## src/rtl/fifo_rd_ctrl.sv

```systemverilog
// Read-side FIFO controller: turns read requests into pops, tracks occupancy and flags.
// Optional sticky underflow flag is built only when FIFO_RD_UNDERFLOW_EN is defined.
module fifo_rd_ctrl #(
  parameter int MEM_SIZE  = 4,
  parameter int WORD_SIZE = 6,
  parameter int PTR       = 3
) (
  input  logic                 clk,
  input  logic                 reset,
  input  logic                 fifo_rd,
  input  logic                 push,
  input  logic [PTR-1:0]       empty_threshold,
  input  logic [WORD_SIZE-1:0] mem_data,
  output logic [PTR-1:0]       rd_ptr,
  output logic                 pop,
  output logic [WORD_SIZE-1:0] fifo_data_out,
  output logic                 valid_out,
  output logic                 fifo_empty,
  output logic                 almost_empty,
  output logic                 underflow
);

  typedef enum logic [1:0] {INIT, EMPTY, ACTIVE} state_t;

  localparam logic [PTR:0]   FULL_COUNT = (PTR+1)'(MEM_SIZE);
  localparam logic [PTR:0]   ONE_COUNT  = (PTR+1)'(1);
  localparam logic [PTR-1:0] LAST_PTR   = PTR'(MEM_SIZE - 1);
  localparam logic [PTR-1:0] ONE_PTR    = PTR'(1);

  state_t         state, state_next;
  logic [PTR:0]   count, count_next;
  logic           push_eff;

  // A push into a full memory is dropped so count never exceeds MEM_SIZE.
  always_comb begin
    push_eff   = push && (count < FULL_COUNT);
    pop        = fifo_rd && (state == ACTIVE);
    count_next = count;
    case ({push_eff, pop})
      2'b10:   count_next = count + ONE_COUNT;
      2'b01:   count_next = count - ONE_COUNT;
      default: count_next = count;
    endcase

    state_next = state;
    case (state)
      INIT:    state_next = (count_next == '0) ? EMPTY : ACTIVE;
      EMPTY:   if (push_eff) state_next = ACTIVE;
      ACTIVE:  if (count_next == '0) state_next = EMPTY;
      default: state_next = INIT;
    endcase
  end

  always_ff @(posedge clk or posedge reset) begin
    if (reset) begin
      state <= INIT;
      count <= '0;
    end else begin
      state <= state_next;
      count <= count_next;
    end
  end

  always_ff @(posedge clk or posedge reset) begin
    if (reset) begin
      rd_ptr        <= '0;
      fifo_data_out <= '0;
      valid_out     <= 1'b0;
    end else begin
      valid_out <= pop;
      if (pop) begin
        fifo_data_out <= mem_data;
        rd_ptr        <= (rd_ptr == LAST_PTR) ? '0 : rd_ptr + ONE_PTR;
      end
    end
  end

  // Flags come from the registered count only, so they cannot glitch.
  assign fifo_empty   = (count == '0);
  assign almost_empty = (count != '0) && (count <= {1'b0, empty_threshold});

`ifdef FIFO_RD_UNDERFLOW_EN
  logic underflow_q;

  always_ff @(posedge clk or posedge reset) begin
    if (reset) begin
      underflow_q <= 1'b0;
    end else if (fifo_rd && (state == EMPTY)) begin
      underflow_q <= 1'b1;
    end
  end

  assign underflow = underflow_q;
`else
  assign underflow = 1'b0;
`endif

endmodule

```

## config.mk

```make
export PLATFORM = ihp-sg13g2
export DESIGN_NAME = fifo_rd_ctrl
export DESIGN_NICKNAME = d
export VERILOG_FILES = /design/src/rtl/fifo_rd_ctrl.sv
export SDC_FILE = /design/constraint.sdc
export NUM_CORES = 1
export LEC_CHECK = 0
export BUFFER_PORTS_ARGS = -buffer_cell sg13g2_buf_2
export CAP_MARGIN = 10
export CORE_UTILIZATION = 30
export CTS_CLUSTER_SIZE = 6
export DETAILED_ROUTE_END_ITERATION = 6
export GPL_TIMING_DRIVEN = 1
export PLACE_DENSITY_LB_ADDON = 0.08
export SLEW_MARGIN = 15
export SYNTH_ARGS = -nofsm -noshare
export SYNTH_HDL_FRONTEND = slang
export SYNTH_SLANG_ARGS = --single-unit
```

## constraint.sdc

```tcl
create_clock -name clk -period 0.9 [get_ports clk]
set_input_delay 0.18 -clock clk [delete_from_list [all_inputs] [get_ports clk]]
set_output_delay 0.18 -clock clk [all_outputs]
set_load 0.05 [all_outputs]
```

==> results of run 1 <==
metal layers:
metal,vias up,GRT usage (%)
Metal4,0,0
Metal1,388,-
Metal5,-,0
Metal2,281,9.513
Metal3,3,6.631
sequential cells by signal (all words and copies together), names as in the netlist:
name	flops
fifo_data_out	6
valid_out	1
rd_ptr	3
count	4
state	2
cells in the mapped netlist, types with 3 or more instances:
cell and instances:
nor2_1 4, dfrbpq_1 16, nand2b_1 3, inv_1 5
nand2_1 4, o21ai_1 3, a21oi_1 6, mux2_2 6
xnor2_1 4
cells by family after synthesis:
family,after synthesis,synth area share [%]
buf+inv,9,5.577
other cells,1,0.5070
simple gates,24,15.34
mux,6,8.365
xor+xnor,6,6.084
compound gates,13,9.377
flops,16,54.75
where the power goes:
part,switching [mW],internal [mW]
Sequential,0.155,1.42
Clock,0.162,0.147
Combinational,0.860,0.758
Total,1.18,2.32
final timing paths:
kind	from	end	depth (start not counted)
hold / removal	mem_data[5]	fifo_data_out[5]$_DFFE_PP0P_	2
max in group asynchronous	reset	fifo_data_out[3]$_DFFE_PP0P_	3
setup / recovery	count[0]$_DFF_PP0_	almost_empty	5
hold reg to reg	rd_ptr[2]$_DFFE_PP0P_	rd_ptr[2]$_DFFE_PP0P_	2
setup reg to reg	state[0]$_DFFE_PP0P_	count[1]$_DFF_PP0_	6
min in group asynchronous	reset	fifo_data_out[4]$_DFFE_PP0P_	2
cell type report:
class	count	area, um^2
tie cells	1	7.258
clock buffers	8	67.13
fillers	278	2330
inverters	6	50.80
repair buffers	56	566.1
multi-input cells	49	600.6
flip-flops and latches	16	789.3
timing repair:
action                                  CTS  global route
resized for setup                        11            12
pin swaps                                 3             6
endpoints found under the setup margin    3            11
setup buffers                             4             7
hold buffers                              0             0
worst max-delay path, delay by kind of cell (launching register included):
kind                   cells  cell delay (ns)
DFF                        1             0.21
buffers and inverters      1             0.17
and+or+nand+nor            3             0.21
AOI/OAI and AO/OA          1             0.16
==> results.md, run 1 <==
- The vertical die dimension is 104.1 um.
- Setup violations remaining at the end of the flow were counted as 3.
- STA classifies the critical path startpoint as a flop.
- The detailed-routed wire length on Metal3 is 1.398 mm.
- The period utilization is 125.2%.
- The flow ran to the end, but the final reports show violations.
- The post-synthesis area per instance is 19.09 um^2.
- After synthesis, the largest area contributor takes up 54.75% of total cell area.
- The tree is rooted in a buf_2.
- Compared with the post-synthesis result, the final layout area differs by 45.37%.
- Across the run, the number of max-cap violations was 0.
- The number of instances in the synthesized netlist is 75.
- At the end of routability-driven placement, the weighted congestion stood at 0.4918.
- In this run the horizontal extent of the chip is 104.1 um.
- The max-slew violation count is 0.
- The count of buffers inserted at the top-level ports is 25.
- The largest net degree at the start of global routing is 9.
- In the routed layout, each cell is associated on average with a via count of 4.941.
- After global routing the overflow that remains totals 0.
- The clock period minus final worst setup slack is 1.127 ns.
- The max-fanout violation count is 0.
- The path class of the tightest hold or removal check is in -> reg.
- The largest area contributor in the netlist is dfrbpq_1.
- The hold violation count in the final report is 0.
- Once placement completed, the tool counted placed cells totaling 119.
- Global routing used 3.950% of the available tracks.
- The placed standard-cell area is 1811 um^2.
- Synthesis produced a netlist with a net count of 88.
- The largest vdd supply drop is 3.647 mV.
- After clock tree synthesis, the clock-pin slew on the worst setup and hold paths is 0.06 ns.
- The later-pin clock latency in the skew report is 0.19 ns.
- Setup repair after global routing could not meet its margin everywhere.
- The well tap count is 0.
- In the layout the commonest cells are 29 x buf_1, 28 x buf_2, 13 x dfrbpq_1.
- The final critical-path setup slack is -0.2267 ns.
- The Metal2 wire length is 1.335 mm.
- The synthesized netlist contains 28 unique library cells.
- The arrival time reported for the critical path endpoint is 0.95 ns.
- The via count is 672.
- Measured on the finished design, the core utilization comes to 47.18%.
- The fmax is 887.5 MHz.
- The required time at the endpoint of the critical path is 0.72 ns.
- The die covers 10,830 um^2.
- The first global-routing pass estimated 4.428 mm of wire.
- The transition time at the pin with the least slew margin is 0.1688 ns.
- Detailed placement ended at an HPWL of 2.123 mm.
- The largest stage delay on the critical path is 0.21 ns.
- Timing analysis after detailed placement gives a worst setup slack of -0.06270 ns.
- The initial utilization of the core area, before any placement, comes to 32.46%.
- The most common cell after layout, fill and taps aside is buf_1.
- The number of buffers created by CTS is 5.
- In this run the cell area of the synthesized design comes to 1432 um^2.
- The area of all placed cells without fillers is 2081 um^2.
- TritonCTS built the clock tree.
- Across the routed clock network, the largest skew measured is 0.008380 ns.
- The highest layer touched by signal routing is Metal4.
- The initial DRC count is 29.
- 0 antenna diodes ended up in the layout.
- The number of antenna violations at the first check in global routing is 0.
- The relative slew slack is 93.27%.
- The total detailed-routing wirelength is 2.756 mm.
- The largest fanout of any net on the critical path is 4.
- The worst hold margin is 0.1983 ns.
- The static power due to leakage is 157.4 nW.
- The detail route stage leaves a number of antenna-violating nets equal to 0.
- For the final routed database, the setup TNS stands at -0.3572 ns.
- The highest-delay cell along the critical path is dfrbpq_2.
- The number of synthesis warnings is 1.
- Sequential cells were found to cover 54.75% of the synthesized design area.
- The via count of the first global-routing pass was 756.
- For this run, the number of standard cells in the final layout without fillers is 136.
- The share of post-route cells with drive strength above 1 is 38.97%.
- The number of DRC violations after detailed routing is 0.
- The number of H-tree branching levels is 2.
- The sum of internal, switching and leakage power is 3.503 mW.
- The number of nets in the finished design is 148.
- The kind of critical path is reg -> out.
- For this run, the leading register cell type out of synthesis is dfrbpq_1.
- The worst setup path is captured at an output port.
- The number of I/O pins is 27.
- Power spread over the standard cell area amounts to 1683 nW/um^2.
- In this run the deepest clock path goes through 2 buffers.
- The final reports fail on negative setup slack.
- The floorplan step defined a core boundary enclosing 4411 um^2.
- The total length of routed Metal4 wires is 22 um.
- The worst register-to-register path has a setup slack of -0.01 ns.
- The pre-antenna-repair detailed-routing pass consisted of 4 iterations.
- After synthesis, the cell types taking the most area are dfrbpq_1 55%, mux2_2 8.4%, xnor2_1 4.1%.
- Walking the worst path, the cells encountered are nand2_2 -> nor2_1 -> or3_1 -> a221oi_1 -> buf_4.
- In this run, synthesis produced a sequential element count of 16.
- The number of clock sinks is 16.
- The post-detailed-route wirelength per cell is 20.26 um.
- The floorplan has 17 rows.
(Power assumes the default switching activity.)
==> run 2: changes to the inputs <==
CORE_AREA = 18 18 81 84   (was unset)
CORE_UTILIZATION = unset   (was 30)
DIE_AREA = 0 0 99 102   (was unset)
REMOVE_ABC_BUFFERS = 1   (was unset)
==> run 2 against run 1 <==
The flow still finishes with violations (negative setup slack). Combinational power about the same. Final cell count down 3.7%. First-iteration DRC count up 59%. Setup slack worse by 0.040 ns. Critical path type unchanged.
==> results.md, run 2 (synthesis results as in run 1) <==
- At the worst endpoint, the required time is 0.72 ns.
- The final cell utilization of the core is 50.95%.
- The combinational share of power is 47.3%.
- The diode insertion count for antenna repair is 0.
- Counting the buffers created by CTS gives 5.
- Summed over all nets, the half-perimeter wirelength after detailed placement is 2.159 mm.
- The worst hold path belongs to the class in -> reg.
- The number of H-tree branching levels is 2.
- Net switching is 34.26% of the power.
- The largest registers in the layout are fifo_data_out (6), count (4), rd_ptr (3).
- Before antenna repair, the detailed router went through 4 iterations.
- The largest fanout of any net on the critical path is 4.
- For hold timing, the worst endpoint is fifo_data_out[1]$_DFFE_PP0P_.
- The via count is 696.
- For this design, the sink count on the clock tree is 16.
- The row count is 17.
- The fmax is 857.2 MHz.
- Measured along the y axis, the die boundary spans 102 um.
- The cell count after placement is 120.
- The number of fill cells in the layout is 267.
- The count of buffers added on input and output ports is 25.
- The overflow left after global routing is 0.
- The overall routing resource usage is 4.401%.
- The placed standard-cell area is 1798 um^2.
- The via count normalized by instance count is 5.313.
- At the worst endpoint, the arrival time is 0.99 ns.
- The detail route stage leaves a number of antenna-violating nets equal to 0.
- The number of standard cells in the layout, taps in and fillers out is 131.
- TritonCTS built the clock tree.
- After layout, the minimum clock period comes to 1.167 ns.
- After the last flow step, the layout net total stands at 146.
- The worst-case IR drop observed on VDD is 6.517 mV.
- 27 I/O pins were placed.
- The cell area power density is 1708 nW/um^2.
- For the worst flop-to-flop path, the logic depth is 6.
- The total detailed-routing wirelength is 3.007 mm.
- The most common cell after layout, fill and taps aside is buf_2.
- The transition time at the pin with the least slew margin is 0.1751 ns.
- The hold violation count in the final report is 0.
- The routability congestion estimate is 0.4986.
- Entering global routing, the biggest net connects 9 pins.
- In this design, the stage delay of the slowest critical-path cell is 0.21 ns.
- The root buffer cell chosen for the clock tree is buf_2.
- The register with the most flip-flops in the layout has 6 of them.
- The initial cell density of the core is 35.70%.
- The run finished, with violations left.
- The reg-to-reg setup timing slack is -0.02 ns.
- Clock skew on the completed layout was measured at 0.01212 ns.
- Along the worst hold path, the cell count comes to 2.
- The max-slew violation count came to 0.
- The relative contribution of the clock network to total power is 7.7%.
- The signal on the critical path passes through inv_2 -> buf_2 -> a21o_1 -> o21ai_1 -> a221oi_1 -> buf_4.
- The maximum clock insertion buffer count is 2.
- The max-fanout violation count is 0.
- The post-detailed-route wirelength per cell is 22.95 um.
- The die is 99 um wide.
- The max-capacitance violation count is 0.
- Setup repair after global routing could not meet its margin everywhere.
- Cells with a size suffix above 1 make up 44.27% of the layout.
- In the final timing run, aggregate negative setup slack is -0.4444 ns.
- OpenSTA, run right after detailed placement, puts the worst setup slack at -0.05903 ns.
- In this run the critical register-to-register path is captured at state[1]$_DFFE_PP0P_.
- Total power for the finished layout comes to 3.489 mW.
- The die covers 10,100 um^2.
- Summing all non-filler instances in the final layout gives an area of 2043 um^2.
- In this run the critical register-to-register path is launched from count[1]$_DFF_PP0_.
- The static power due to leakage is 129.9 nW.
- The critical path is of the reg -> out type.
- The setup violation total in the final timing report is 4.
- The later-pin clock latency in the skew report is 0.19 ns.
- The period utilization is 129.6%.
- The detailed router finished its first iteration with 46 violations.
- The beginning of the worst hold path is mem_data[1].
- Clock-pin slew was measured on the worst setup and hold paths at 0.06 ns.
- The number of hold buffers added after CTS was 0.
- The number of antenna violations at the first check in global routing came to 0.
- The via count of the first global-routing pass is 756.
- The final critical-path setup slack is -0.2666 ns.
- After detailed routing, the number of remaining DRC violations is 0.
- The slowest stage of the critical path is the dfrbpq_2 cell.
- The first-pass GRT wire length is 4.636 mm.
- The sequential cell fraction of total power is 44.9%.
- The top cell types in the final layout, fill and taps aside, are 34 x buf_2, 18 x buf_1, 13 x dfrbpq_1.
- In this run the standard cell core region covers 4010 um^2.
- Summed over all nets, the switching power comes to 1.195 mW.
- The layout overhead on the synthesized area is 42.71%.
- The checks that failed: negative setup slack.
- STA classifies the critical path startpoint as a flop.
- The well tap count is 0.
- The most flop-heavy register is fifo_data_out.
- The cell internal power dissipation is 2.294 mW.
- The kind of end point of the critical path is an output port.
- The relative slew slack is 93.02%.
- The worst hold margin is 0.1983 ns.
-- run 2: cell count changes in the layout (fill, tap and decap cells not counted), moves of 2 or more --
cell / previous run / this run
buf_2: 28 / 34
buf_1: 29 / 18
a21oi_1: 4 / 6
nor2_2: 0 / 2
a21oi_2: 2 / 0
nor2_1: 4 / 2
-- run 2: what timing repair did --
| item | 4_1_cts | 5_1_grt |
|---|---|---|
| endpoints found under the hold margin | 0 | 0 |
| pin swaps | 4 | 3 |
| endpoints found under the setup margin | 6 | 15 |
| setup buffers | 6 | 1 |
| gates resized for setup | 20 | 8 |
-- run 2: final cells by class --
cell class,instances,area (um^2),area share (%)
clock buffer,5,45.36,2.220
inverter,6,47.17,2.309
multi-input combinational,49,600.6,29.40
sequential,16,789.3,38.63
tie,1,7.258,0.3552
timing repair buffer,54,553.4,27.09
-- run 2: power by group through the flow --
stage	combinational (mW)	clock [mW]	sequential (mW)
6_report	1.65	0.269	1.57
5_1_grt	1.78	0.311	1.60
4_1_cts	1.59	0.275	1.57
3_5_place_dp	1.38	0	1.56
3_3_place_gp	1.38	0	1.55
2_1_floorplan	0.555	0	1.90
-- run 2: metal layers --
layer	part of all wire [%]	vias to the layer above	track usage, %	wire [um]
Metal1	-	380	-	-
Metal2	57	316	11.19	1705
Metal3	43	0	6.838	1302
Metal4	0	0	0	0
Metal5	0	-	0	0
-- run 2: worst max-delay path by stage --
| stage | startpoint | end | slack, ns | cells past startpoint |
|---|---|---|---|---|
| finish | count[1]$_DFF_PP0_ | almost_empty | -0.27 | 6 |
| global route | count[1]$_DFF_PP0_ | almost_empty | -0.34 | 6 |
| CTS | count[1]$_DFF_PP0_ | almost_empty | -0.26 | 6 |
| detailed placement | count[1]$_DFF_PP0_ | almost_empty | -0.06 | 6 |
| global placement | empty_threshold[0] | almost_empty | -0.04 | 5 |
| floorplan | state[0]$_DFFE_PP0P_ | rd_ptr[1]$_DFFE_PP0P_ | -0.35 | 4 |
-- run 2: worst max-delay path, delay by kind of cell (launching register included) --
kind                   cells  cell delay (ns)
flip-flops                 1             0.21
AO/OA/AOI/OAI              3             0.30
buffers and inverters      3             0.27
==> run 3: changes to the inputs <==
SETUP_SLACK_MARGIN = 0.1   (was unset)
==> run 3 against run 2 <==
The run still ends with negative setup slack unresolved. Setup slack improved by 0.0032 ns. Global-route usage about the same. Die area unchanged. Routed wire length decreased by 3.3%. First-iteration DRC count increased by 46%. Count of clock-buffer cells in the layout unchanged. Clock power about the same. Hold slack got worse by 0.00055 ns. Clock skew decreased by 0.0023 ns. Largest cell class unchanged.
==> results.md, run 3 (synthesis results as in run 1) <==
- The register with the most flip-flops in the layout has 6 of them.
- The number of hold buffers added after CTS is 0.
- Once detailed placement completed, the half-perimeter wirelength came to 2.159 mm.
- The cell sitting at the root of the clock tree is a buf_2.
- Input and output buffers added on the ports amount to 25.
- The flow inserted 0 tap cells.
- The share of post-route cells with drive strength above 1 is 47.73%.
- After detailed routing, the number of remaining DRC violations is 0.
- The cell count after placement is 120.
- Setup repair after global routing could not meet its margin everywhere.
- The CTS clock-pin slew for the worst setup and hold paths is 0.06 ns.
- The final antenna-violating net count is 0.
- On the final layout, the worst hold slack is 0.1977 ns.
- The layout overhead on the synthesized area is 47.91%.
- The pre-antenna-repair detailed-routing pass consisted of 4 iterations.
- The worst hold path depth is 2.
- At the later pin of the worst-skew pair, clock insertion delay measures 0.19 ns.
- The maximum clock insertion buffer count is 2.
- The routability congestion estimate is 0.4986.
- Entering global routing, the biggest net connects 9 pins.
- Measured against its own limit, the worst slew margin works out to 92.91%.
- At the placement stage, the worst setup path has a slack of -0.05903 ns.
- The final cell utilization of the core is 52.81%.
- The clock period minus final worst setup slack is 1.163 ns.
- The worst clock skew is 0.009814 ns.
- In this run the most critical hold path is launched from mem_data[1].
- The detailed-routed wire length on Metal3 is 1.281 mm.
- The region available for standard cell placement spans 4010 um^2.
- From left edge to right edge, the die measures 99 um.
- The initial cell density of the core is 35.70%.
- The overall routing resource usage is 4.412%.
- The area of all placed cells without fillers is 2117 um^2.
- The hold violation count in the final report is 0.
- Of the available clock period, the critical path in the final layout requires 129.3%.
- The worst setup path is captured at an output port.
- At the worst endpoint, the arrival time is 0.98 ns.
- Once placement finished, the instance area stood at 1798 um^2.
- The Metal2 wire length is 1.547 mm.
- Wires add up to 2.908 mm.
- After detailed routing, no signal wire sits above Metal4.
- The reg-to-reg setup timing slack is -0.02 ns.
- The number of antenna violations at the first check in global routing came to 0.
- The number of clock sinks is 16.
- From bottom edge to top edge, the die measures 102 um.
- TritonCTS built the clock tree.
- Summing over every cut layer, the via total after detailed routing is 733.
- The number of antenna diodes in the final layout is 0.
- STA puts the critical path data required time at 0.72 ns.
- The largest fanout of any net on the critical path is 4.
- The number of H-tree branching levels is 2.
- The critical register-to-register path startpoint is count[1]$_DFF_PP0_.
- The final reports fail on negative setup slack.
- Summing internal, switching and leakage power gives 3.613 mW.
- The most common cell after layout, fill and taps aside is buf_2.
- The fmax is 859.6 MHz.
- The number of I/O pins is 27.
- The largest registers in the layout are fifo_data_out (6), count (4), rd_ptr (3).
- More flip-flops sit in one register than any other, and that register is fifo_data_out.
- Setup violations remaining at the end of the flow were counted as 5.
- In the detailed route, the total length drawn on Metal4 is 79 um.
- The endpoint of the most critical register-to-register path is state[1]$_DFFE_PP0P_.
- Measured in cells, the most critical reg-to-reg path has a length of 6.
- The worst hold path terminates at fifo_data_out[1]$_DFFE_PP0P_.
- The analysis attributes to cell leakage a power of 128.1 nW.
- The transition time at the pin with the least slew margin is 0.1777 ns.
- The first global-routing pass estimated 4.636 mm of wire.
- The via count of the first global-routing pass came to 763.
- The sort of element at the start of the critical path is a flop.
- The number of buffers created by CTS is 5.
- The initial DRC count is 67.
- The summed negative setup slack over all endpoints is -0.4553 ns.
- The max-capacitance violation count is 0.
- The class of the worst hold path is in -> reg.
- The cell area power density is 1706 nW/um^2.
- The via count normalized by instance count is 5.553.
- The max-slew violation count was 0.
- IR analysis of the VDD net gives a maximum drop of 13.00 mV.
- The run finished, with violations left.
- After the last flow step, the layout net total stands at 147.
- The kind of critical path is reg -> out.
- The max-fanout violation count is 0.
- In the layout the commonest cells are 32 x buf_2, 17 x buf_1, 13 x dfrbpq_1.
- Once routing completed, OpenROAD measured the worst setup slack at -0.2634 ns.
- The die covers 10,100 um^2.
- Excluding fillers, the count of instances in the completed layout stands at 132.
- Summed over all layers, the global routing overflow is 0.
- The row count is 17.
- The post-detailed-route wirelength per cell is 22.03 um.
==> run 3: changes by cell type in the layout (fill, tap and decap cells not counted), sizes merged <==
cell	previous run	this run
buf	59	60
==> run 3: layout make-up <==
cell class,count,area [um^2]
fillers,257,1892
inverters,6,47.17
multi-input cells,49,615.1
clock buffers,5,45.36
repair buffers,55,613.3
flip-flops and latches,16,789.3
tie cells,1,7.258
==> run 3: layer usage <==
metal	vias up	track usage, %
Metal5	-	0
Metal4	0	0
Metal3	20	6.875
Metal2	330	11.19
Metal1	383	-
==> run 3: power by group <==
group          internal, mW  total (mW)  switching, mW
logic                 0.868        1.77          0.903
registers              1.42        1.57          0.151
clock network         0.110       0.270          0.160
total                  2.40        3.61           1.21
==> run 3: worst max-delay path: stages (launching register included) <==
cell	delay, ns
dfrbpq_2	0.21
inv_2	0.03
buf_2	0.07
a21o_1	0.09
o21ai_1	0.06
a221oi_1	0.15
buf_4	0.17
==> run 3: worst max-delay path by stage <==
| stage | startpoint | to | slack [ns] | cells after the start |
|---|---|---|---|---|
| global placement | empty_threshold[0] | almost_empty | -0.04 | 5 |
| floorplan | state[0]$_DFFE_PP0P_ | rd_ptr[1]$_DFFE_PP0P_ | -0.35 | 4 |
| finish | count[1]$_DFF_PP0_ | almost_empty | -0.26 | 6 |
| global route | count[1]$_DFF_PP0_ | almost_empty | -0.34 | 6 |
| CTS | count[1]$_DFF_PP0_ | almost_empty | -0.26 | 6 |
| detailed placement | count[1]$_DFF_PP0_ | almost_empty | -0.06 | 6 |
==> run 3: what timing repair did <==
action / CTS / global route
endpoints found under the setup margin: 17 / 18
setup buffers: 7 / 0
gates cloned: 0 / 0
pin swaps: 10 / 5
gates resized for setup: 27 / 10
